Note: the PDK is modified. The flow below ran on ASAP7 with modified .lib files, in which the cells' delays, pin capacitances and power were randomly rescaled. The results are therefore not those of the original ASAP7. The other PDK files (.lef, .gds, wire RC) are unchanged.

$ cat src/rtl/comparador_search_ctrl_if.sv
// Start/flag/result bundle between the successive-approximation search controller
// and its environment (the comparator plus whoever requests searches).
interface comparador_search_ctrl_if #(
  parameter int N = 8
);
  localparam int SW = $clog2(N + 2);

  logic          start_in;
  logic          gt_in;
  logic          lt_in;
  logic          eq_in;
  logic [N-1:0]  guess_out;
  logic          busy_out;
  logic          done_out;
  logic [N-1:0]  result_out;
  logic [SW-1:0] steps_out;
  logic          error_out;

  modport master (
    output start_in, gt_in, lt_in, eq_in,
    input  guess_out, busy_out, done_out, result_out, steps_out, error_out
  );

  modport slave (
    input  start_in, gt_in, lt_in, eq_in,
    output guess_out, busy_out, done_out, result_out, steps_out, error_out
  );
endinterface

$ cat src/rtl/comparador_search_ctrl.sv
// Binary search for the comparator's a operand: one comparison per SETTLE_CYC cycles,
// done pulses k*SETTLE_CYC cycles after start; start is ignored unless idle.
module comparador_search_ctrl #(
  parameter int N          = 8,
  parameter int SETTLE_CYC = 1
) (
  input  logic                    clk_in,
  input  logic                    rst_in,
  comparador_search_ctrl_if.slave bus
);
  localparam int SW = $clog2(N + 2);
  localparam int CW = (SETTLE_CYC > 1) ? $clog2(SETTLE_CYC) : 1;

  localparam logic [1:0] S_IDLE = 2'd0;
  localparam logic [1:0] S_WAIT = 2'd1;
  localparam logic [1:0] S_DONE = 2'd2;

  localparam logic [N:0]    HI_INIT    = {1'b0, {N{1'b1}}};
  localparam logic [N:0]    ONE_W      = 1;
  localparam logic [N-1:0]  GUESS_INIT = {1'b0, {(N-1){1'b1}}};
  localparam logic [CW-1:0] CNT_INIT   = CW'(SETTLE_CYC - 1);
  localparam logic [CW-1:0] CNT_ONE    = 1;
  localparam logic [SW-1:0] STEP_ONE   = 1;

  logic [1:0]    r_state;
  logic [N:0]    r_lo;
  logic [N:0]    r_hi;
  logic [N-1:0]  r_guess;
  logic [N-1:0]  r_result;
  logic [SW-1:0] r_steps;
  logic [SW-1:0] r_steps_out;
  logic [CW-1:0] r_cnt;
  logic          r_busy;
  logic          r_done;
  logic          r_error;

  logic [2:0]    w_flags;
  logic          w_gt_only;
  logic          w_lt_only;
  logic          w_eq_only;
  logic [N:0]    w_guess_ext;
  logic [N:0]    w_lo_gt;
  logic [N:0]    w_hi_lt;
  logic [N:0]    w_new_lo;
  logic [N:0]    w_new_hi;
  logic          w_empty;
  logic [N-1:0]  w_next_guess;
  logic [SW-1:0] w_steps_inc;

  assign w_flags     = {bus.gt_in, bus.lt_in, bus.eq_in};
  assign w_gt_only   = (w_flags == 3'b100);
  assign w_lt_only   = (w_flags == 3'b010);
  assign w_eq_only   = (w_flags == 3'b001);
  assign w_guess_ext = {1'b0, r_guess};
  assign w_lo_gt     = w_guess_ext + ONE_W;
  assign w_hi_lt     = w_guess_ext - ONE_W;
  assign w_new_lo    = w_gt_only ? w_lo_gt : r_lo;
  assign w_new_hi    = w_lt_only ? w_hi_lt : r_hi;

  // guess-1 wraps when guess==0, so the lt case tests lo>=guess instead of lo>guess-1
  assign w_empty = w_gt_only ? (w_lo_gt > r_hi) :
                   w_lt_only ? (r_lo >= w_guess_ext) : 1'b0;

  assign w_next_guess = N'(w_new_lo + ((w_new_hi - w_new_lo) >> 1));
  assign w_steps_inc  = r_steps + STEP_ONE;

  always_ff @(posedge clk_in) begin
    if (rst_in) begin
      r_state     <= S_IDLE;
      r_lo        <= '0;
      r_hi        <= HI_INIT;
      r_guess     <= '0;
      r_result    <= '0;
      r_steps     <= '0;
      r_steps_out <= '0;
      r_cnt       <= '0;
      r_busy      <= 1'b0;
      r_done      <= 1'b0;
      r_error     <= 1'b0;
    end else begin
      r_done <= 1'b0;
      case (r_state)
        S_IDLE: begin
          if (bus.start_in) begin
            r_lo     <= '0;
            r_hi     <= HI_INIT;
            r_guess  <= GUESS_INIT;
            r_steps  <= '0;
            r_error  <= 1'b0;
            r_result <= '0;
            r_busy   <= 1'b1;
            r_cnt    <= CNT_INIT;
            r_state  <= S_WAIT;
          end
        end
        S_WAIT: begin
          if (r_cnt != '0) begin
            r_cnt <= r_cnt - CNT_ONE;
          end else begin
            r_steps <= w_steps_inc;
            if ((w_gt_only || w_lt_only) && !w_empty) begin
              r_lo    <= w_new_lo;
              r_hi    <= w_new_hi;
              r_guess <= w_next_guess;
              r_cnt   <= CNT_INIT;
            end else begin
              // eq, empty range and invalid flag patterns all terminate here
              r_error     <= !w_eq_only;
              r_result    <= r_guess;
              r_steps_out <= w_steps_inc;
              r_busy      <= 1'b0;
              r_done      <= 1'b1;
              r_state     <= S_DONE;
            end
          end
        end
        S_DONE:  r_state <= S_IDLE;
        default: r_state <= S_IDLE;
      endcase
    end
  end

  assign bus.guess_out  = r_guess;
  assign bus.busy_out   = r_busy;
  assign bus.done_out   = r_done;
  assign bus.result_out = r_result;
  assign bus.steps_out  = r_steps_out;
  assign bus.error_out  = r_error;
endmodule

$ cat src/flat_wrapper.sv
// flat-port wrapper written by rule: the top's interface ports become plain ports
module comparador_search_ctrl_flat 
#(
  parameter int N          = 8,
  parameter int SETTLE_CYC = 1
)
  (clk_in, rst_in, bus_start_in, bus_gt_in, bus_lt_in, bus_eq_in, bus_guess_out, bus_busy_out, bus_done_out, bus_result_out, bus_steps_out, bus_error_out);
  comparador_search_ctrl_if #(.N(N)) bus_i ();
  input  logic clk_in;
  input  logic rst_in;
  input wire logic [$bits(bus_i.start_in)-1:0] bus_start_in;
  input wire logic [$bits(bus_i.gt_in)-1:0] bus_gt_in;
  input wire logic [$bits(bus_i.lt_in)-1:0] bus_lt_in;
  input wire logic [$bits(bus_i.eq_in)-1:0] bus_eq_in;
  output wire logic [$bits(bus_i.guess_out)-1:0] bus_guess_out;
  output wire logic [$bits(bus_i.busy_out)-1:0] bus_busy_out;
  output wire logic [$bits(bus_i.done_out)-1:0] bus_done_out;
  output wire logic [$bits(bus_i.result_out)-1:0] bus_result_out;
  output wire logic [$bits(bus_i.steps_out)-1:0] bus_steps_out;
  output wire logic [$bits(bus_i.error_out)-1:0] bus_error_out;
  assign bus_i.start_in = bus_start_in;
  assign bus_i.gt_in = bus_gt_in;
  assign bus_i.lt_in = bus_lt_in;
  assign bus_i.eq_in = bus_eq_in;
  assign bus_guess_out = bus_i.guess_out;
  assign bus_busy_out = bus_i.busy_out;
  assign bus_done_out = bus_i.done_out;
  assign bus_result_out = bus_i.result_out;
  assign bus_steps_out = bus_i.steps_out;
  assign bus_error_out = bus_i.error_out;
  comparador_search_ctrl #(.N(N), .SETTLE_CYC(SETTLE_CYC)) u_core (.clk_in(clk_in), .rst_in(rst_in), .bus(bus_i));
endmodule
$ cat config.mk
export PLATFORM = asap7
export DESIGN_NAME = comparador_search_ctrl_flat
export DESIGN_NICKNAME = d
export VERILOG_FILES = /design/src/rtl/comparador_search_ctrl_if.sv /design/src/rtl/comparador_search_ctrl.sv /design/src/flat_wrapper.sv
export SDC_FILE = /design/constraint.sdc
export NUM_CORES = 1
export LEC_CHECK = 0
export BUFFER_PORTS_ARGS = -buffer_cell BUFx2_ASAP7_75t_R
export CORE_UTILIZATION = 60
export CORNER = WC
export CTS_CLUSTER_DIAMETER = 5
export DETAILED_ROUTE_END_ITERATION = 10
export HOLD_SLACK_MARGIN = 10.0
export PLACE_DENSITY = 0.83
export SLEW_MARGIN = 10
export SYNTH_ARGS = -nofsm -noshare
export SYNTH_HDL_FRONTEND = slang
export SYNTH_SLANG_ARGS = --single-unit
export TNS_END_PERCENT = 100
export WC_NLDM_LIB_FILES = /design/modified/asap7sc7p5t_AO_RVT_SS_nldm_211120.lib /design/modified/asap7sc7p5t_INVBUF_RVT_SS_nldm_220122.lib /design/modified/asap7sc7p5t_OA_RVT_SS_nldm_211120.lib /design/modified/asap7sc7p5t_SIMPLE_RVT_SS_nldm_211120.lib /design/modified/asap7sc7p5t_SEQ_RVT_SS_nldm_220123.lib
$ cat constraint.sdc
# times in ps, capacitances in fF
create_clock -name clk_in -period 950 [get_ports clk_in]
set_input_delay 47.5 -clock clk_in [delete_from_list [all_inputs] [get_ports clk_in]]
set_output_delay 47.5 -clock clk_in [all_outputs]
set_load 5 [all_outputs]
$ cat asap7_excerpts/config.mk
# Excerpt of asap7/config.mk
# The design's config.mk overrides what is set with ?=.
export DONT_USE_CELLS          = *x1p*_ASAP7* *xp*_ASAP7*
export DONT_USE_CELLS          += SDF* ICG*
export MIN_ROUTING_LAYER       ?= M2
export MIN_CLK_ROUTING_LAYER   ?= M4
export MAX_ROUTING_LAYER       ?= M7
$ cat asap7_excerpts/tech.lef
# Excerpt of asap7/lef/asap7_tech_1x_201209.lef
LAYER M1
  TYPE ROUTING ;
  DIRECTION VERTICAL ;
  PITCH 0.036 ;
  WIDTH 0.018 ;
END M1
LAYER M2
  TYPE ROUTING ;
  DIRECTION HORIZONTAL ;
  WIDTH 0.018 ;
  PITCH 0.045 0.036 ;
END M2
LAYER M3
  TYPE ROUTING ;
  DIRECTION VERTICAL ;
  PITCH 0.036 ;
  WIDTH 0.018 ;
END M3
LAYER M4
  TYPE ROUTING ;
  DIRECTION HORIZONTAL ;
  PITCH 0.048 ;
  WIDTH 0.024 ;
END M4
LAYER M5
  TYPE ROUTING ;
  DIRECTION VERTICAL ;
  PITCH 0.048 ;
  WIDTH 0.024 ;
END M5
LAYER M6
  TYPE ROUTING ;
  DIRECTION HORIZONTAL ;
  PITCH 0.064 ;
  WIDTH 0.032 ;
END M6
LAYER M7
  TYPE ROUTING ;
  DIRECTION VERTICAL ;
  PITCH 0.064 ;
  WIDTH 0.032 ;
  TYPE ROUTING ;
  DIRECTION VERTICAL ;
END M7
# Excerpt of asap7/lef/asap7sc7p5t_28_R_1x_220121a.lef
SITE asap7sc7p5t
  CLASS CORE ;
  SIZE 0.054 BY 0.270 ;
END asap7sc7p5t
$ cat asap7_excerpts/setRC.tcl
# Excerpt of asap7/setRC.tcl
# Resistance in kohm and capacitance in fF, per um of wire. Final timing uses extracted values instead.
set_layer_rc -layer M2 -resistance 4.62311E-02 -capacitance 1.84542E-01
set_layer_rc -layer M3 -resistance 3.63251E-02 -capacitance 1.53955E-01
set_layer_rc -layer M4 -resistance 2.03083E-02 -capacitance 1.89434E-01
set_layer_rc -layer M5 -resistance 1.93005E-02 -capacitance 1.71593E-01
set_layer_rc -layer M6 -resistance 1.18619E-02 -capacitance 1.76146E-01
set_layer_rc -layer M7 -resistance 1.25311E-02 -capacitance 1.47030E-01
set_wire_rc -signal -resistance 3.23151E-02 -capacitance 1.73323E-01
set_wire_rc -clock -resistance 5.13971E-02 -capacitance 1.44549E-01
$ cat asap7_excerpts/modified/cells.lib
/* modified .lib: these are not the original PDK's values */
/* An excerpt, not the whole library; the values are the modified ones that the flow read. Cells:
   for some kinds of gate, the type with the most instances after synthesis of run 1. Some cells of
   the worst setup path after synthesis of run 1 are included. Some of that path's arcs have their
   delay table, with only the index points near the path's slews and loads. Of an arc's conditions,
   only those that set its delay on the path are kept. The other tables are samples, cut to their
   first index points. All files have the units and conditions of the first. Everything else is left
   out. */
/* /design/modified/asap7sc7p5t_AO_RVT_SS_nldm_211120.lib (modified) */
library (asap7sc7p5t_AO_RVT_SS_nldm_211120) {
  delay_model : table_lookup;
  capacitive_load_unit (1,ff);
  leakage_power_unit : "1pW";
  time_unit : "1ps";
  voltage_unit : "1V";
  nom_voltage : 0.63;
  lu_table_template (delay_template_7x7_x1) {
    variable_1 : input_net_transition;
    variable_2 : total_output_net_capacitance;
  }
  power_lut_template (power_template_7x7_x1) {
    variable_1 : input_transition_time;
    variable_2 : total_output_net_capacitance;
  }
  cell (AO21x1_ASAP7_75t_R) {
    area : 0.08748;
    leakage_power () {
      value : 1324.32;
    }
    pin (Y) {
      direction : output;
      function : "(A1 * A2) + (B)";
      timing () {
        related_pin : "A2";
        timing_sense : positive_unate;
        timing_type : combinational;
        cell_fall (delay_template_7x7_x1) {
          index_1 ("5, 10, 20");
          index_2 ("0.72, 1.44, 2.88");
          values ( \
            "23.8041, 27.5985, 34.1265", \
            "24.7451, 28.5513, 35.0962", \
            "27.1422, 30.9393, 37.5013" \
          );
        }
      }
      internal_power () {
        related_pin : "B";
        when : "(!A1 * !A2)";
        rise_power (power_template_7x7_x1) {
          index_1 ("5, 10, 20");
          index_2 ("0.72, 1.44");
          values ( \
            "0.0701823, 0.0724846", \
            "0.0681493, 0.0705407", \
            "0.0644116, 0.0665275" \
          );
        }
      }
    }
    pin (A1) {
      direction : input;
      capacitance : 0.524796;
    }
    pin (A2) {
      direction : input;
      capacitance : 0.538817;
    }
    pin (B) {
      direction : input;
      capacitance : 0.539724;
    }
  }
}
/* /design/modified/asap7sc7p5t_INVBUF_RVT_SS_nldm_220122.lib (modified) */
library (asap7sc7p5t_INVBUF_RVT_SS_nldm_211120) {
  lu_table_template (delay_template_7x7_x1) {
    variable_1 : input_net_transition;
    variable_2 : total_output_net_capacitance;
  }
  cell (BUFx2_ASAP7_75t_R) {
    area : 0.0729;
    leakage_power () {
      value : 1584.16;
    }
    pin (Y) {
      direction : output;
      function : "A";
      timing () {
        related_pin : "A";
        timing_sense : positive_unate;
        timing_type : combinational;
        cell_rise (delay_template_7x7_x1) {
          index_1 ("40, 80, 160");
          index_2 ("5.76, 11.52");
          values ( \
            "36.1721, 49.1964", \
            "43.4993, 56.6154", \
            "53.6107, 66.8059" \
          );
        }
      }
    }
    pin (A) {
      direction : input;
      capacitance : 0.47611;
    }
  }
  cell (INVx1_ASAP7_75t_R) {
    area : 0.04374;
    leakage_power () {
      value : 417.223;
    }
    pin (Y) {
      direction : output;
      function : "!A";
      timing () {
        related_pin : "A";
        timing_sense : negative_unate;
        timing_type : combinational;
        cell_fall (delay_template_7x7_x1) {
          index_1 ("40, 80, 160");
          index_2 ("0.72, 1.44, 2.88, 5.76");
          values ( \
            "15.2685, 20.0035, 27.1356, 38.9916", \
            "20.5909, 27.4167, 37.4236, 52.1424", \
            "27.864, 37.2893, 51.0785, 71.9714" \
          );
        }
      }
    }
    pin (A) {
      direction : input;
      capacitance : 0.711882;
    }
  }
}
/* /design/modified/asap7sc7p5t_OA_RVT_SS_nldm_211120.lib (modified) */
library (asap7sc7p5t_OA_RVT_SS_nldm_211120) {
  lu_table_template (delay_template_7x7_x1) {
    variable_1 : input_net_transition;
    variable_2 : total_output_net_capacitance;
  }
  cell (OA211x2_ASAP7_75t_R) {
    area : 0.11664;
    leakage_power () {
      value : 1705.99;
    }
    pin (Y) {
      direction : output;
      function : "(A1 * B * C) + (A2 * B * C)";
      timing () {
        related_pin : "B";
        timing_sense : positive_unate;
        timing_type : combinational;
        when : "(A1 * A2 * C)";
        cell_fall (delay_template_7x7_x1) {
          index_1 ("5, 10");
          index_2 ("1.44, 2.88");
          values ( \
            "62.6837, 70.0712", \
            "64.699, 72.1071" \
          );
        }
      }
    }
    pin (A1) {
      direction : input;
      capacitance : 0.434417;
    }
    pin (A2) {
      direction : input;
      capacitance : 0.462147;
    }
    pin (B) {
      direction : input;
      capacitance : 0.350344;
    }
    pin (C) {
      direction : input;
      capacitance : 0.36015;
    }
  }
}
/* /design/modified/asap7sc7p5t_SIMPLE_RVT_SS_nldm_211120.lib (modified) */
library (asap7sc7p5t_SIMPLE_RVT_SS_nldm_211120) {
  lu_table_template (delay_template_7x7_x1) {
    variable_1 : input_net_transition;
    variable_2 : total_output_net_capacitance;
  }
  power_lut_template (power_template_7x7_x1) {
    variable_1 : input_transition_time;
    variable_2 : total_output_net_capacitance;
  }
  cell (AND2x2_ASAP7_75t_R) {
    area : 0.08748;
    leakage_power () {
      value : 1061.48;
    }
    pin (Y) {
      direction : output;
      function : "(A * B)";
      timing () {
        related_pin : "A";
        timing_sense : positive_unate;
        timing_type : combinational;
        cell_rise (delay_template_7x7_x1) {
          index_1 ("5, 10");
          index_2 ("1.44, 2.88");
          values ( \
            "19.5488, 23.4686", \
            "20.5339, 24.4517" \
          );
        }
      }
    }
    pin (A) {
      direction : input;
      capacitance : 0.389322;
    }
    pin (B) {
      direction : input;
      capacitance : 0.426638;
    }
  }
  cell (FAx1_ASAP7_75t_R) {
    area : 0.20412;
    pin (CON) {
      direction : output;
      function : "(!A * !B) + (!A * !CI) + (!B * !CI)";
      timing () {
        related_pin : "B";
        timing_sense : negative_unate;
        timing_type : combinational;
        when : "(!A * CI)";
        cell_rise (delay_template_7x7_x1) {
          index_1 ("20, 40");
          index_2 ("0.72, 1.44, 2.88");
          values ( \
            "43.3833, 55.1563, 78.4525", \
            "50.7606, 62.5266, 85.4969" \
          );
        }
      }
    }
    pin (SN) {
      direction : output;
      function : "(A * B * !CI) + (A * !B * CI) + (!A * B * CI) + (!A * !B * !CI)";
    }
    pin (A) {
      direction : input;
      capacitance : 1.95045;
    }
    pin (B) {
      direction : input;
      capacitance : 2.13413;
    }
    pin (CI) {
      direction : input;
      capacitance : 1.61948;
    }
  }
  cell (MAJx2_ASAP7_75t_R) {
    area : 0.13122;
    leakage_power () {
      value : 1560.58;
    }
    pin (Y) {
      direction : output;
      function : "(A * B) + (A * C) + (B * C)";
    }
    pin (A) {
      direction : input;
      capacitance : 0.644821;
    }
    pin (B) {
      direction : input;
      capacitance : 1.21363;
    }
    pin (C) {
      direction : input;
      capacitance : 1.02384;
    }
  }
  cell (NAND2x1_ASAP7_75t_R) {
    area : 0.08748;
    leakage_power () {
      value : 601.741;
    }
    pin (Y) {
      direction : output;
      function : "(!A) + (!B)";
      timing () {
        related_pin : "A";
        timing_sense : negative_unate;
        timing_type : combinational;
        cell_rise (delay_template_7x7_x1) {
          index_1 ("20, 40, 80, 160");
          index_2 ("0.72, 1.44, 2.88, 5.76, 11.52");
          values ( \
            "17.2739, 21.3527, 29.3521, 45.1645, 76.508", \
            "22.9902, 27.6615, 35.7998, 51.2999, 82.7359", \
            "31.0413, 37.4169, 47.8748, 64.3345, 95.8655", \
            "42.169, 50.9162, 65.1365, 87.4709, 121.632" \
          );
        }
      }
    }
    pin (A) {
      direction : input;
      capacitance : 0.897152;
    }
    pin (B) {
      direction : input;
      capacitance : 0.896711;
    }
  }
  cell (NOR2x1_ASAP7_75t_R) {
    area : 0.08748;
    leakage_power () {
      value : 703.316;
    }
    pin (Y) {
      direction : output;
      function : "(!A * !B)";
      timing () {
        related_pin : "A";
        timing_sense : negative_unate;
        timing_type : combinational;
        cell_rise (delay_template_7x7_x1) {
          index_1 ("5, 10, 20");
          index_2 ("0.72, 1.44, 2.88");
          values ( \
            "13.5264, 18.037, 26.9597", \
            "15.1095, 19.6536, 28.613", \
            "17.8501, 22.4281, 31.4421" \
          );
        }
      }
    }
    pin (A) {
      direction : input;
      capacitance : 1.05303;
    }
    pin (B) {
      direction : input;
      capacitance : 1.07033;
    }
  }
  cell (OR3x1_ASAP7_75t_R) {
    area : 0.08748;
    leakage_power () {
      value : 925.34;
    }
    pin (Y) {
      direction : output;
      function : "(A) + (B) + (C)";
      timing () {
        related_pin : "A";
        timing_sense : positive_unate;
        timing_type : combinational;
        cell_fall (delay_template_7x7_x1) {
          index_1 ("80, 160, 320");
          index_2 ("0.72, 1.44");
          values ( \
            "38.9855, 42.9744", \
            "47.7562, 51.7261", \
            "60.1807, 64.4281" \
          );
        }
      }
    }
    pin (A) {
      direction : input;
      capacitance : 0.724916;
    }
    pin (B) {
      direction : input;
      capacitance : 0.674392;
    }
    pin (C) {
      direction : input;
      capacitance : 0.67508;
    }
  }
  cell (XNOR2x2_ASAP7_75t_R) {
    area : 0.16038;
    leakage_power () {
      value : 2099.17;
    }
    pin (Y) {
      direction : output;
      function : "(A * B) + (!A * !B)";
      internal_power () {
        related_pin : "B";
        when : "!A";
        rise_power (power_template_7x7_x1) {
          index_1 ("5, 10, 20");
          index_2 ("1.44, 2.88, 5.76");
          values ( \
            "0.292247, 0.296417, 0.300453", \
            "0.289573, 0.293655, 0.297707", \
            "0.286935, 0.291041, 0.295113" \
          );
        }
      }
    }
    pin (A) {
      direction : input;
      capacitance : 1.19089;
    }
    pin (B) {
      direction : input;
      capacitance : 1.1336;
    }
  }
  cell (XOR2x2_ASAP7_75t_R) {
    area : 0.16038;
    pin (Y) {
      direction : output;
      function : "(A * !B) + (!A * B)";
      timing () {
        related_pin : "B";
        timing_sense : negative_unate;
        timing_type : combinational;
        when : "A";
        cell_fall (delay_template_7x7_x1) {
          index_1 ("20, 40, 80");
          index_2 ("1.44, 2.88");
          values ( \
            "31.1445, 34.4054", \
            "34.3953, 37.658", \
            "39.0491, 42.3166" \
          );
        }
      }
    }
    pin (A) {
      direction : input;
      capacitance : 1.11838;
    }
    pin (B) {
      direction : input;
      capacitance : 1.18953;
    }
  }
}
/* /design/modified/asap7sc7p5t_SEQ_RVT_SS_nldm_220123.lib (modified) */
library (asap7sc7p5t_SEQ_RVT_SS_nldm_220123) {
  lu_table_template (delay_template_7x7) {
    variable_1 : input_net_transition;
    variable_2 : total_output_net_capacitance;
  }
  power_lut_template (passive_power_template_7x1) {
    variable_1 : input_transition_time;
  }
  cell (DFFHQNx1_ASAP7_75t_R) {
    area : 0.2916;
    leakage_power () {
      value : 2801.93;
    }
    pin (QN) {
      direction : output;
      function : "IQN";
      timing () {
        related_pin : "CLK";
        timing_sense : non_unate;
        timing_type : rising_edge;
        cell_rise (delay_template_7x7) {
          index_1 ("5, 10, 20");
          index_2 ("2.88, 5.76");
          values ( \
            "74.7993, 92.5327", \
            "76.3178, 94.0481", \
            "79.4011, 97.1384" \
          );
        }
      }
    }
    pin (CLK) {
      direction : input;
      capacitance : 0.553831;
      internal_power () {
        when : "(!D * !QN)";
        fall_power (passive_power_template_7x1) {
          index_1 ("5, 10, 20");
          values ( \
            "0.361042, 0.359359, 0.356082" \
          );
        }
      }
    }
    pin (D) {
      direction : input;
      capacitance : 0.65066;
    }
    ff (IQN,IQNN) {
      clocked_on : "CLK";
      next_state : "!D";
    }
  }
}
The following results are with the modified .lib, not the original.
Word level (Yosys, flattened, before mapping). Index checks and enable logic that the tools add are counted.

Bits in writable memories: 0. Flip-flop bits (word level): 48. Memories: 0. Latch bits: 0. Logic and storage cells: 81. ROM bits: 0.

$add $sub $neg: 6. Equality and inequality tests: 8. Mux-type cells: 38. Divide/modulo/power cells: 0. Multipliers: 0. Shift-type cells: 0. Reductions and logical operators: 13. Bitwise operators: 3. $lt $le $gt $ge: 2.

Operators by type and width (number): $mux W9 (8); $mux W8 (6); $pmux W9 S2 (2); $pmux W8 S2 (2); $mux W1 (10); $add A8 B1 Y9 const B (1); $ge A9 B8 Y1 (1); $gt A9 B9 Y1 (1); $reduce_and A3 Y1 (3); $sub A8 B1 Y9 const B (1); $sub A9 B9 Y9 (1); $add A8 B8 Y8 (1); $mux W4 (2); $pmux W4 S2 (1); $reduce_and A4 Y1 (2); $mux W2 (3); $ne A2 B2 Y1 const B (3); $pmux W1 S2 (3); $add A4 B1 Y4 const B (1); $pmux W2 S2 (1); $eq A3 B1 Y1 const B (1); $eq A3 B2 Y1 const B (1); $eq A3 B3 Y1 const B (1); $not A1 Y1 (3); 10 further kinds (11).

Depth between registers and ports, before layout. Gate-level depths: netlist of run 1.

Word-level depth: 8. Gate-level depth with buffers: 20. Mapped depth without buffers: 17.

Least setup slack after synthesis of run 1. Ideal clock, no wire load.

Kind: register -> register. Start point: register u_core.r_guess[1], in the netlist u_core.bus.guess_out[1]. End point: register u_core.r_guess[7], in the netlist u_core.bus.guess_out[7]. Data required time: 943.5 ps. Clock period less this slack: 846.4 ps. Stages on the path, launching flop included: 19. Path slack: 103.6 ps. Arrival: 839.9 ps. Buffers on the path: 2. Path through: DFFHQNx1 -> BUFx2 -> XOR2x2 -> OR4x1 -> NAND2x1 -> INVx1 -> FAx1 -> NAND2x1 -> FAx1 -> INVx1 -> FAx1 -> OR3x1 -> AO21x1 -> OA211x2 -> AO221x1 -> AO21x1 -> XNOR2x1 -> AO32x1 -> BUFx2.

Word-level cells in the longest chain between the ends: 7. Elaborated cells between the ends (all ways): 17. Classes of those cells: add/sub: 4; order compare: 2; eq/ne: 1; mux: 7; reduce/logical: 3.

RTL lines: start, declared (line comparador_search_ctrl.sv:28) `logic [N-1:0] r_guess;`; start signal, assigned (line comparador_search_ctrl.sv:104) `r_guess <= w_next_guess;`; $sub A8 B1 Y9 (tied with other cells) (line comparador_search_ctrl.sv:56) `assign w_hi_lt = w_guess_ext - ONE_W;`; $mux W9 (tied with other cells) (line comparador_search_ctrl.sv:58) `assign w_new_hi = w_lt_only ? w_hi_lt : r_hi;`; $sub A9 B9 Y9 / $mux W1 (equally long branches) (line comparador_search_ctrl.sv:64, comparador_search_ctrl.sv:61); $add A8 B8 Y8 / $logic_not A1 Y1 (equally long branches) (line comparador_search_ctrl.sv:64, comparador_search_ctrl.sv:101); $mux W8 / $logic_and A1 B1 Y1 (equally long branches) (line comparador_search_ctrl.sv:101) `if ((w_gt_only || w_lt_only) && !w_empty) begin`; $mux W8 / $ne A2 B1 Y1 (equally long branches); $pmux W8 S2 / $reduce_and A4 Y1 (equally long branches).

Parallel ways exist; a longest one is shown, timed or not. The select of a mux whose other input is x is not followed. A chain may end at the register's enable or synchronous reset.

Final worst setup path of run 1.
Start point: register u_core.r_guess[0], in the netlist u_core.bus.guess_out[0]. End point: register u_core.r_guess[7], in the netlist u_core.bus.guess_out[7].

Same word-level chain as after synthesis.

The excerpt's cells in the synthesized netlist of run 1.
Cells by type: AO21x1 (number 49, total area 4.287 um2); DFFHQNx1 (number 47, total area 13.705 um2); INVx1 (number 46, total area 2.012 um2); BUFx2 (number 39, total area 2.843 um2); AND2x2 (number 36, total area 3.149 um2); OR3x1 (number 32, total area 2.799 um2); NAND2x1 (number 24, total area 2.100 um2); OA211x2 (number 21, total area 2.449 um2); NOR2x1 (number 21, total area 1.837 um2); XNOR2x2 (number 20, total area 3.208 um2); XOR2x2 (number 9, total area 1.443 um2); MAJx2 (number 8, total area 1.050 um2); FAx1 (number 4, total area 0.816 um2); types not in the excerpt (27) (number 131, total area 15.484 um2); all cells (number 487, total area 57.183 um2).

Cell delays on the worst setup path before layout of run 1. Ideal clock, no wire load.

Kind: register -> register. Launch clock arrival: 0.0 ps.

Arc by arc: DFFHQNx1 (arc CLK -> QN, edge in and out rise -> rise, input transition 0.0 ps, fanout 4, load 2.96 fF, cell delay 73.8 ps, output arrival 73.8 ps); BUFx2 (arc A -> Y, edge in and out rise -> rise, input transition 50.4 ps, fanout 10, load 6.89 fF, cell delay 40.6 ps, output arrival 114.4 ps); XOR2x2 (arc B -> Y, edge in and out rise -> fall, input transition 38.2 ps, fanout 2, load 1.13 fF, cell delay 33.4 ps, output arrival 147.8 ps); OR4x1 (arc D -> Y, edge in and out fall -> fall, input transition 12.5 ps, fanout 3, load 1.70 fF, cell delay 44.6 ps, output arrival 192.4 ps); NAND2x1 (arc A -> Y, edge in and out fall -> rise, input transition 21.9 ps, fanout 3, load 3.15 fF, cell delay 31.4 ps, output arrival 223.8 ps); INVx1 (arc A -> Y, edge in and out rise -> fall, input transition 47.4 ps, fanout 1, load 2.13 fF, cell delay 25.1 ps, output arrival 248.9 ps); FAx1 (arc B -> CON, edge in and out fall -> rise, input transition 27.2 ps, fanout 3, load 2.55 fF, cell delay 75.6 ps, output arrival 324.5 ps); FAx1 (arc CON -> SN, edge in and out rise -> fall, input transition 126.6 ps, fanout 2, load 1.98 fF, cell delay 67.2 ps, output arrival 391.8 ps); NAND2x1 (arc A -> Y, edge in and out fall -> rise, input transition 87.9 ps, fanout 1, load 1.61 fF, cell delay 40.1 ps, output arrival 431.8 ps); FAx1 (arc CI -> CON, edge in and out rise -> fall, input transition 44.4 ps, fanout 1, load 0.71 fF, cell delay 40.2 ps, output arrival 472.1 ps); INVx1 (arc A -> Y, edge in and out fall -> rise, input transition 46.8 ps, fanout 3, load 3.04 fF, cell delay 34.1 ps, output arrival 506.2 ps); FAx1 (arc CI -> CON, edge in and out rise -> fall, input transition 45.1 ps, fanout 4, load 2.90 fF, cell delay 65.0 ps, output arrival 571.2 ps); OR3x1 (arc A -> Y, edge in and out fall -> fall, input transition 90.9 ps, fanout 1, load 0.54 fF, cell delay 39.2 ps, output arrival 610.4 ps); AO21x1 (arc A2 -> Y, edge in and out fall -> fall, input transition 13.0 ps, fanout 1, load 0.35 fF, cell delay 23.5 ps, output arrival 633.9 ps); OA211x2 (arc B -> Y, edge in and out fall -> fall, input transition 9.8 ps, fanout 1, load 0.46 fF, cell delay 59.5 ps, output arrival 693.4 ps); AO221x1 (arc B2 -> Y, edge in and out fall -> fall, input transition 23.2 ps, fanout 1, load 0.52 fF, cell delay 37.2 ps, output arrival 730.6 ps); AO21x1 (arc A1 -> Y, edge in and out fall -> fall, input transition 14.3 ps, fanout 1, load 1.85 fF, cell delay 32.5 ps, output arrival 763.2 ps); XNOR2x1 (arc B -> Y, edge in and out fall -> fall, input transition 21.6 ps, fanout 1, load 0.38 fF, cell delay 21.4 ps, output arrival 784.6 ps); AO32x1 (arc B2 -> Y, edge in and out fall -> fall, input transition 10.9 ps, fanout 1, load 0.48 fF, cell delay 35.6 ps, output arrival 820.2 ps); BUFx2 (arc A -> Y, edge in and out fall -> fall, input transition 13.7 ps, fanout 1, load 0.64 fF, cell delay 19.7 ps, output arrival 839.9 ps).

Arrival: 839.9 ps. Data required time: 943.5 ps. Path slack: 103.6 ps.

The following results are with the modified .lib, not the original.
==> results by stage, run 1 <==
Run status:
- The run finished with clean final reports.

Logic synthesis:
- The number of distinct library cells after synthesis is 40.
- AO21x1 is the most common cell in the netlist.
- The sequential cell area fraction in the yosys report is 0.240.
- The register bit total from synthesis is 47.
- The total nets after synthesis is slightly below 500.
- Of all cell types, the one taking the most synthesized area is DFFHQNx1.
- The warning count from the yosys run is 1.
- The cell area after synthesis is about 57 um2.
- By count the netlist is led by 49 x AO21x1, 47 x DFFHQNx1, 46 x INVx1.
- The prevailing post-synth register cell is DFFHQNx1.
- The mean instance size in the synthesized netlist is around 0.12 um2.
- Of all flip-flops after synthesis, the portion carrying an async set or reset was 0.
- The gate count of the mapped netlist is 487.
- The share of synthesized area in the top cell type comes to 0.240.
- Sorting the synthesized cells by area gives the leading types as DFFHQNx1 24%, AO21x1 7.5%, XNOR2x2 5.6%.

Placement:
- The wire-length estimate of the detail-placed layout is approximately 900 um.
- The cell area after placement is 58.1 um2.
- In this run the tool buffered the top-level ports with 28 buffer cells.
- The congestion estimate from routability-driven global placement came to between 0.5 and 0.6.
- The placed instance count is 544.

Die:
- The chip height is 11.8 um.
- Row generation in the floorplan step produced 35 rows.
- The core region is 91.9 um2.
- The die is roughly 12 um wide.
- The die area is around 140 um2.
- Pin placement for this block handled 29 I/O pins.
- The starting utilization of the core area is 0.623.

Critical path:
- The endpoint identified for the worst register-to-register timing path is u_core.bus.guess_out[7].
- The data required time of the worst path is approximately 1000 ps.
- The launching point of the worst reg2reg path is u_core.bus.guess_out[0].
- At the worst endpoint, the arrival time is a little over 900 ps.
- The cell depth of the worst flop-to-flop path is 17.
- For this design, the slowest cell found on the critical path is FAx1.
- The highest fanout seen on the critical path is 13.
- The worst setup path is of the register to register kind.
- The delay contributed by the slowest stage of the critical path is between 150 and 200 ps.
- STA classifies the critical path endpoint as a register.
- The most critical setup path has its startpoint at u_core.bus.guess_out[0].
- The flop-to-flop setup slack is around 77 ps.
- The type of element launching the critical path is a register.
- The signal on the critical path passes through BUFx3, XOR2x2, OR4x1, NAND2x1, INVx1, FAx1, NAND2x1, FAx1, INVx1, FAx1, OR3x1, AO21x1, OA211x2, AO221x1, AO21x1, XNOR2x1, AO32x1.
- The termination of the worst setup path is u_core.bus.guess_out[7].
- Counting stages on the worst path, the most repeated cell is FAx1.

Flow run:
- Across the run, the number of max-cap violations was 0.

Final layout:
- The area added between synthesis and finish is 3.98%.
- The count of filler cells inserted in the layout is between 500 and 600.
- With fillers left out, the area of the finished cells amounts to slightly below 60 um2.
- The final layout contains about 500 nets.
- The area taken by multi-input logic gates is roughly 38 um2.
- The count of inserted antenna diode cells is 0.
- The number of standard cells in the layout, taps in and fillers out is 552.
- In the final layout, the share of cells above drive strength 1 is 0.353.
- The area taken by flip-flops and latches is ~14 um2.
- The core utilization of the finished layout is 0.647.

Routing:
- The residual DRC count is 0.
- The count of vias placed by the detailed router is approximately 4300.
- The first routing iteration left around 130 violations.
- In the routed layout, each cell is associated on average with a via count of between 7 and 8.
- Summed over all layers, the routed wires come to between 1 and 1.5 mm.
- The count of nets left with antenna violations once routing finished came out at 0.
- The average wire per standard cell is about 2.1 um.
- The pre-antenna-repair detailed-routing pass consisted of 4 iterations.

Global route:
- The wire length of the first global-routing pass is between 1.5 and 2 mm.
- Global routing finished with a remaining overflow of 0.
- The number of global-route vias before repair was around 3900.
- The pin count of the biggest net entering global routing is 25.
- The combined global-route utilization of all metal layers is 0.103.

STA:
- The part of the cycle the worst path needs is 0.919.
- Setup repair after global routing left no endpoint under its margin.
- The worst clock skew is about 7.7 ps.
- The worst-margin pin slew is 213 ps.
- The max-slew violation count is 0.
- The count of final hold-check violations is 0.
- Setup violations remaining at the end of the flow were counted as 0.
- The time the worst path needs with I/O delays and setup is between 800 and 900 ps.
- The achievable clock frequency is 1.14 GHz.
- Measured against its own limit, the worst slew margin works out to 0.334.
- The summed negative setup slack over all endpoints is 0 ps.

Power:
- For this design the static power due to leakage is around 550 nW.
- The peak supply drop is 0.974 mV.
- The cell area power density is 1920 nW/um2.
- Overall power consumption after layout is estimated at about 0.11 mW.

Min path:
- The startpoint identified for the worst hold timing path is rst_in.
- The worst hold path belongs to the class input pin to register.

CTS:
- The number of clock sinks is 47.
- After clock tree synthesis, the flow added hold-fix buffers numbering 0.
- TritonCTS built the clock tree.
- Buffers added to address setup during post-CTS repair amount to 0.
- Buffers inserted during clock tree synthesis total 5.
- After clock tree synthesis, the repair step resized 0 gates.
- The cell chosen for the clock root is BUFx2.
- The clock passes through at most 2 buffers.
- The clock-pin slew reported for the worst setup and hold paths after clock tree synthesis is 56 ps.
- The total number of H-tree levels is 2.
- At the later pin of the worst-skew pair, clock insertion delay measures between 60 and 70 ps.
[final cells by class]
cell class	instances	share of cell area
multi-input cells	347	0.636
well taps	70	0.0343
repair buffers	32	0.0402
inverters	48	0.0363
clock buffers	8	0.0223
flip-flops and latches	47	0.231
[worst max-delay path, delay by kind of cell, from the launching register on]
family	cells	cell delay [ps]
xor gates and xnor gates	2	57
buffers and inverters	3	99
AOI/OAI and AO/OA	5	192
DFF	1	78
and+or+nand+nor	4	170
adders and majority gates	3	272
[per-stage QoR]
stage | setup WS [ps] | hold slack [ps]
floorplan | 104 | 76.6
global placement | 117 | 84.5
detailed placement | 87.1 | 87.1
CTS | 78.1 | 27.9
global route | 42.2 | 27.4
finish | 76.5 | 30.4
[state kept, by name (all words and copies together) (netlist names)]
name                   count
u_core.bus.busy_out        1
u_core.bus.done_out        1
u_core.bus.error_out       1
u_core.bus.guess_out       8
u_core.bus.result_out      8
u_core.bus.steps_out       4
u_core.r_hi                9
u_core.r_lo                9
u_core.r_state             2
u_core.r_steps             4
[cells in the final DEF, fill, tap and decap left out, types with 3 or more instances in the layout]
master    count
AOI22x1       5
XNOR2x2      20
AND3x1       22
OA31x2        3
AO221x1       6
BUFx3         5
OR3x1        32
FAx1          4
OR5x1         3
INVx1        46
XOR2x2        9
AOI21x1       8
OR2x2         7
BUFx2        33
NAND2x1      24
DFFHQNx1     47
OA22x2        3
NOR2x1       21
MAJx2         8
AO22x1        5
OA21x2       17
AO21x1       49
AND2x2       36
OAI21x1      14
OA211x2      21
AND4x1        6
OR4x1         7
OAI22x1       4
[per-layer routing]
layer / wire length [um] / global-route usage / up-vias / part of all wire
M6: 0 / 0 / 0 / 0
M7: 0 / 0 / - / 0
M2: 425 / 0.238 / 2296 / 0.37
M4: 125 / 0.0246 / 30 / 0.11
M1: - / - / 1658 / -
M3: 584 / 0.219 / 306 / 0.50
M5: 21 / 0.0145 / 0 / 0.018
[worst min-delay path by stage]
stage                     cells after the start  slack [ps]                 to
after floorplan                               2          77     u_core.r_lo[0]
after global placement                        2          85     u_core.r_lo[3]
after detailed placement                      2          87     u_core.r_lo[3]
after CTS                                     2          28  u_core.r_steps[1]
after global routing                          2          27  u_core.r_steps[1]
final                                         2          30  u_core.r_steps[1]
[cells by family after synthesis]
kind of cell | synth area share
AND/OR/NAND/NOR | 0.254
buffers and inverters | 0.0987
AO/OA/AOI/OAI | 0.287
XOR/XNOR | 0.0875
flip-flops | 0.240
adder cells (fa/ha/maj) | 0.0326
[report_power, final]
group | switching, mW | internal (mW)
Sequential | 0.00201 | 0.0384
Combinational | 0.0219 | 0.0154
Clock | 0.0175 | 0.0184
Total | 0.0414 | 0.0722
Power figures use the tool's default switching activity.
==> inputs of run 2 (changes only) <==
Settings changed: ABC_AREA set to 1.
The following results are with the modified .lib, not the original.
==> run 2 against run 1 <==
Sequential share of layout area shrank 0.47 points. Critical path type unchanged. Non-clock buffer count down 3. Utilization rose by 1.7 points. Critical endpoint is now u_core.bus.guess_out[4]. Register-to-register slack improved by 68 ps. Count of clock-buffer cells in the layout shrank 1. Largest power group unchanged. Fmax rose by 8.5%. Hold slack worse by 1.0 ps.
==> results by stage, run 2 <==
Min path:
- The end point of the worst hold path is u_core.bus.busy_out.
- The path type of the worst min-delay path is input pin to register.
- The startpoint of the most critical hold path is bus_start_in.
- The worst hold path passes through 4 cells.

Routing:
- After detailed routing, the M3 layer carries around 490 um of wire.
- Summed over all nets, wire length on M4 after detailed routing comes to around 86 um.
- The count of vias placed by the detailed router is around 3900.
- The residual DRC count is 0.
- The starting DRC count in detailed routing is 87.
- The average vias per placed instance is between 6 and 7.
- Wires add up to slightly below 1 mm.
- The total routed wire length on the M2 layer is between 300 and 400 um.
- Once detail routing completed, the nets flagged for antenna violations numbered 0.
- Dividing the detail-routed wire length by the instance count gives about 1.7 um.
- The detailed-router iteration count before antenna repair is 4.

Critical path:
- The worst setup path is captured at a register.
- The worst setup path is launched from a register.
- The flop-to-flop setup slack is ~140 ps.
- The data arrival time of the critical path is roughly 850 ps.
- Measured in cells, the most critical reg-to-reg path has a length of 18.
- The data required time of the worst path is between 900 and 1000 ps.
- The endpoint identified for the worst register-to-register timing path is u_core.bus.guess_out[4].
- The highest fanout seen on the critical path is 9.
- The critical path in this run is classified as register to register.
- The startpoint identified for the worst register-to-register timing path is u_core.bus.guess_out[0].
- The origin of the worst setup path is u_core.bus.guess_out[0].

Global route:
- Entering global routing, the biggest net connects 31 pins.
- The wire length of the first global-routing pass is about 1.7 mm.
- Global routing finished with a remaining overflow of 0.
- The combined global-route utilization of all metal layers is 0.0918.
- The number of global-route vias before repair is around 3600.

Final layout:
- The number of antenna diodes in the final layout is 0.
- The number of standard cells in the layout, taps in and fillers out is ~600.
- The final layout contains about 520 nets.
- The commonest non-fill, non-tap cell in the layout is INVx1.
- After routing the design area is about 61 um2.
- The largest registers in the layout are u_core.r_hi: 9 flops, u_core.r_lo: 9 flops.
- Leaving out fill and tap cells, the most frequent cells in the layout are 69 x INVx1, 65 x AOI21x1, 56 x NAND2x1, 47 x DFFHQNx1, 37 x AND2x2.
- At the end of the flow the core is filled with cells to 0.664.
- In the final layout, the share of cells above drive strength 1 is 0.285.
- From synthesis to final layout, the design area changed by 6.64%.

STA:
- The max-slew violation count was 0.
- Clock skew on the completed layout was measured at between 7 and 8 ps.
- Dividing the final minimum period by the clock period gives 0.848.
- At the pin with the least slew margin, the transition time is 231 ps.
- The total of endpoints with negative setup slack in the final report is 0.
- Setup repair after global routing left no endpoint under its margin.
- The achievable clock frequency is 1.24 GHz.
- The summed negative setup slack over all endpoints is 0 ps.
- The count of final hold-check violations is 0.
- The tightest slew margin relative to the limit is 0.279.
- The time the worst path needs with I/O delays and setup is about 810 ps.

Logic synthesis:
- After technology mapping, the gate count stands at 495.
- The top-area cell type share of the netlist area is 0.241.
- The total nets after synthesis is roughly 510.
- In the synthesized netlist the async set-or-reset flop fraction comes to 0.
- The cell area after synthesis is 56.9 um2.
- The post-synthesis cell type with the largest combined area is DFFHQNx1.
- Of the synthesized area, sequential elements account for 0.241.
- After synthesis the netlist holds a flip-flop and latch count of between 40 and 50.
- The most frequently used cell type in the post-synthesis netlist is INVx1.
- Sorting the synthesized cells by area gives the leading types as DFFHQNx1 24%, AOI21x1 13%, NAND2x1 8.6%.
- The warning count from the yosys run is 1.
- The prevailing post-synth register cell is DFFHQNx1.
- After synthesis, the netlist uses 37 different library cells.
- After synthesis, the most frequently instantiated cells are 69 x INVx1, 65 x AOI21x1, 56 x NAND2x1.
- Each instance of the synthesized netlist takes up on average around 0.11 um2.

CTS:
- The number of clock sinks is 47.
- Gates resized during post-CTS repair numbered 0.
- The post-cts hold buffer count is 0.
- Clock latency on the worst-skew pair, taken at its later pin, is roughly 63 ps.
- TritonCTS built the clock tree.
- The number of setup buffers added after CTS is 0.
- TritonCTS created 5 clock buffers.
- The total number of H-tree levels is 2.
- Clock-pin slew was measured on the worst setup and hold paths at approximately 58 ps.
- The cell chosen for the clock root is BUFx2.
- The buffer depth of the longest clock path is 2.

Placement:
- The half-perimeter wire length after placement is 785 um.
- The cell area after placement is a little under 60 um2.
- Routability-driven placement finished with a final weighted congestion of a little under 0.6.
- The number of buffers inserted by port buffering is 28.
- After detailed placement, the design holds a cell count of 575.

Power:
- The share of total power dissipated in the clock network is 0.309.
- Across the VDD grid, the largest voltage drop is about 0.83 mV.
- The overall power is around 0.12 mW.
- The power share of the sequential group is 0.355.
- The fraction of power spent switching nets is 0.390.
- The internal power is approximately 0.071 mW.
- The cell area power density is just under 2000 nW/um2.
- The net switching power figure is roughly 0.046 mW.
- The share of total power in combinational logic is 0.336.
- In this run the static leakage power is 534 nW.

Run status:
- The run finished with clean final reports.

Die:
- During I/O placement, the number of pins put on the boundary was 29.
- The chip height is between 10 and 15 um.
- The die area is around 140 um2.
- The starting utilization of the core area is 0.623.
- The number of standard-cell rows in the floorplan is 35.
- The core region is 91.3 um2.
- The die span in x is approximately 12 um.

Flow run:
- Across the run, the number of max-cap violations was 0.
run 2: cell types whose count changed in the layout (fill, tap and decap cells not counted), moves of 8 or more:
| cell | before | now |
|---|---|---|
| XOR2x2 | 9 | 28 |
| AOI21x1 | 8 | 65 |
| NAND2x1 | 24 | 56 |
| INVx2 | 1 | 12 |
| NOR2x1 | 21 | 29 |
| OR3x1 | 32 | 11 |
| AO21x1 | 49 | 23 |
| OA211x2 | 21 | 0 |
| XNOR2x2 | 20 | 6 |
| INVx1 | 46 | 69 |
run 2: final cells by class:
cell class	count	area [um2]
multi-input combinational	346	37.6
fill	480	30.7
sequential	47	13.7
inverter	83	3.86
timing repair buffer	29	2.13
tap	70	2.04
clock buffer	7	1.24
clock inverter	1	0.0875
run 2: power by group through the flow:
stage / Sequential, mW / Clock, mW / Combinational (mW)
floorplan: 0.0414 / 0 / 0.0372
global placement: 0.0431 / 0 / 0.0389
detailed placement: 0.0432 / 0 / 0.0393
CTS: 0.0416 / 0.0362 / 0.0394
global route: 0.0418 / 0.0376 / 0.0413
finish: 0.0416 / 0.0362 / 0.0393
run 2: kinds of logic after synthesis:
| family | synth area share |
|---|---|
| simple gates | 0.301 |
| xor+xnor | 0.0989 |
| compound gates | 0.242 |
| fa+ha+maj | 0.0190 |
| buf+inv | 0.0981 |
| flops | 0.241 |
run 2: worst max-delay path: stages, from the launching register on:
cell	delay [ps]
DFFHQNx1	121
INVx2	41
NAND2x2	20
NAND2x1	23
NAND2x1	18
NAND2x1	37
INVx1	35
FAx1	145
NAND2x1	50
FAx1	44
INVx1	40
NOR2x1	30
AOI21x1	21
NAND2x1	11
AND2x2	21
INVx2	13
FAx1	76
INVx1	22
AOI221x1	21
run 2: how the worst max path moves through the flow:
stage	to	slack [ps]	cells past startpoint
final	u_core.bus.guess_out[4]	145	18
after global routing	u_core.bus.guess_out[4]	88	18
after CTS	u_core.bus.guess_out[4]	143	18
after detailed placement	u_core.bus.guess_out[4]	149	18
after global placement	u_core.bus.guess_out[4]	182	18
after floorplan	u_core.bus.guess_out[4]	227	19
run 2: stage by stage:
step	hold WS, ps	setup slack (ps)
after floorplan	78.8	227
after global placement	81.1	182
after detailed placement	82.4	149
after CTS	29.9	143
after global routing	29.6	88.0
final	29.4	145
run 2: routing by layer:
layer / vias up / track usage / share of wire
M1: 1610 / - / -
M2: 2109 / 0.221 / 0.40
M3: 175 / 0.186 / 0.50
M4: 21 / 0.0172 / 0.087
M5: 0 / 0.0209 / 0.019
M6: 0 / 0 / 0
M7: - / 0 / 0
==> inputs of run 3 (changes only) <==
Clock period 950 ps to 840 ps, I/O delays scaled along.
The following results are with the modified .lib, not the original.
==> run 3 against run 2 <==
Critical path depth decreased by 1. Cell count up 0.34%. Fmax increased by 0.64%. Hold slack got worse by 3.7 ps. Via count up 2.1%. Highest routed layer unchanged.
==> results by stage, run 3 (synthesized netlist as in run 2, its figures left out) <==
Run status:
- The flow ran to the end, and the final reports show no timing, DRC or antenna violations.

Routing:
- The average vias per placed instance is roughly 6.8.
- After the first detailed-routing iteration, the DRC count stood at 81.
- After detailed routing, the average wire length per cell comes to 1.70 um.
- Summed over all nets, wire length on M4 after detailed routing comes to approximately 99 um.
- The final routed wirelength across all metal layers is 995 um.
- The post-route antenna net violation count is 0.
- The detailed-router iteration count before antenna repair is 4.
- The residual DRC count is 0.
- The count of vias placed by the detailed router is 3999.
- The total length of routed M3 wires is slightly below 500 um.
- The detailed router put a total of between 300 and 400 um of wire on M2.

Critical path:
- In this run the critical register-to-register path is launched from u_core.bus.guess_out[1].
- The most critical setup path has its startpoint at u_core.bus.guess_out[1].
- In this run the worst path has a maximum fanout of 7.
- The cell with the largest stage delay on the worst path is FAx1.
- The category of the worst setup path capture point is a register.
- The setup check on the worst reg-to-reg path leaves a slack of 40 ps.
- Among the stages of the critical path, the cell type that occurs most often is NAND2x1.
- The cell depth of the worst flop-to-flop path is 17.
- The data required time of the worst path is between 800 and 900 ps.
- The critical path goes through NAND2x1, NAND2x1, NAND2x1, NAND2x1, INVx1, FAx1, NAND2x1, FAx1, INVx1, NOR2x1, AOI21x1, NAND2x1, AND2x2, INVx2, FAx1, INVx1, AOI221x1.
- The worst register-to-register path ends at u_core.bus.guess_out[4].
- The delay contributed by the slowest stage of the critical path is approximately 150 ps.
- The data arrival time of the critical path is 847 ps.
- The worst setup path is of the register to register kind.
- The worst setup path is launched from a register.

Placement:
- Buffers placed on the I/O ports in this run total 28.
- The cell area after placement is between 50 and 60 um2.
- The weighted congestion at the end of routability-driven global placement is about 0.58.
- Detailed placement finished with a half-perimeter wire length of around 800 um.

STA:
- The max-slew violation count is 0.
- The worst path needs between 800 and 900 ps of the cycle, external delays included.
- Measured against its own limit, the worst slew margin works out to 0.286.
- Of the available clock period, the critical path in the final layout requires 0.953.
- The summed negative setup slack over all endpoints is 0 ps.
- The worst clock skew is ~9.6 ps.
- The worst-margin pin slew is between 200 and 250 ps.
- Setup repair after global routing left no endpoint under its margin.
- The post-route worst hold slack is approximately 26 ps.
- The count of final hold-check violations came to 0.
- Setup violations remaining at the end of the flow were counted as 0.
- The achievable clock frequency is ~1.2 GHz.

CTS:
- For the worst-skew pair, the clock arrives at the later sink with an insertion delay of between 60 and 70 ps.
- Clock tree synthesis inserted a total of 5 buffers.
- The clock passes through at most 2 buffers.
- The clock-pin slew reported for the worst setup and hold paths after clock tree synthesis is approximately 57 ps.
- For this design, the CTS-stage hold fixing added 0 buffers.
- The cell chosen for the clock root is BUFx2.
- The number of clock sinks is between 40 and 50.
- The total number of H-tree levels is 2.
- The TritonCTS clock tree is done.
- The post-cts sizing count is 0.
- The number of setup buffers added after CTS is 0.

Die:
- The I/O pin total is 29.
- The number of standard-cell rows in the floorplan is 35.
- The die area is 138 um2.
- The initial utilization of the core area, before any placement, comes to 0.623.
- The die span in x is between 10 and 15 um.
- The area of the core is about 90 um2.
- In this run the vertical extent of the chip is around 12 um.

Final layout:
- Leaving out fill and tap cells, the most frequent cell in the layout is INVx1.
- In the layout the commonest cells are 69 x INVx1, 65 x AOI21x1, 56 x NAND2x1, 47 x DFFHQNx1, 37 x AND2x2.
- The core utilization of the finished layout is 0.658.
- The count of inserted antenna diode cells is 0.
- The area growth from synthesis to layout is 5.66%.
- The area of all placed cells without fillers is between 60 and 70 um2.
- The largest registers in the layout are u_core.r_hi: 9 flops, u_core.r_lo: 9 flops.
- The layout cell share with drive strength beyond 1 is 0.287.
- For this run, the post-layout net count is 524.

Flow run:
- The number of violations of the max-capacitance limit is 0.

Global route:
- The wire length of the first global-routing pass is 1.69 mm.
- The number of global-route vias before repair is about 3700.
- The pin count of the biggest net entering global routing is 31.
- Across every metal layer, demand over resource in global routing totals 0.0923.
- The total global routing overflow is 0.

Power:
- The cell area power density is between 1500 and 2000 nW/um2.
- Across the VDD grid, the largest voltage drop is roughly 0.97 mV.
- The leakage component of the power is 522 nW.

Min path:
- The startpoint of the most critical hold path is bus_start_in.
- Counting instances, the worst hold path has a depth of 4.
- The end point of the worst hold path is u_core.bus.busy_out.
- The path type of the worst min-delay path is input pin to register.
## run 3: final cells by class
type                       count  area (um2)
tap                           70        2.04
multi-input combinational    346        37.6
timing repair buffer          31        2.30
clock inverter                 3       0.233
inverter                      83        3.86
sequential                    47        13.7
fill                         505        31.2
clock buffer                   5       0.365
## run 3: metal layers
metal / up-vias / share of wire / GRT usage
M4: 17 / 0.099 / 0.0155
M2: 2154 / 0.38 / 0.214
M1: 1613 / - / -
M6: 0 / 0 / 0
M5: 0 / 0.021 / 0.0194
M3: 215 / 0.50 / 0.197
M7: - / 0 / 0
## run 3: critical path, delay by kind of cell (launching register included)
kind	cells	cell delay (ps)
adder cells (fa/ha/maj)	3	271
AND/OR/NAND/NOR	8	245
flip-flops	1	118
buffers and inverters	4	109
AO/OA/AOI/OAI	2	41
## run 3: metrics by stage
stage	setup WS, ps	std cells	total power, mW
detailed placement	39.5	577	0.0935
global route	3.35	585	0.122
CTS	33.4	585	0.118
finish	39.8	585	0.117
floorplan	117	495	0.0888
global placement	80.6	577	0.0929
## run 3: how the worst max path moves through the flow
stage                               to  cells past startpoint  slack (ps)
3_3_place_gp   u_core.bus.guess_out[4]                     17          81
6_report       u_core.bus.guess_out[4]                     17          40
3_5_place_dp   u_core.bus.guess_out[4]                     17          40
5_1_grt        u_core.bus.guess_out[4]                     17           3
4_1_cts        u_core.bus.guess_out[4]                     17          33
2_1_floorplan  u_core.bus.guess_out[4]                     19         117
## run 3: report_power, final
group          leakage, nW  internal [mW]  total, mW  switching [mW]
Sequential             115         0.0436     0.0466         0.00289
Combinational          401         0.0165     0.0450          0.0281
Clock                 6.05        0.00518     0.0258          0.0206
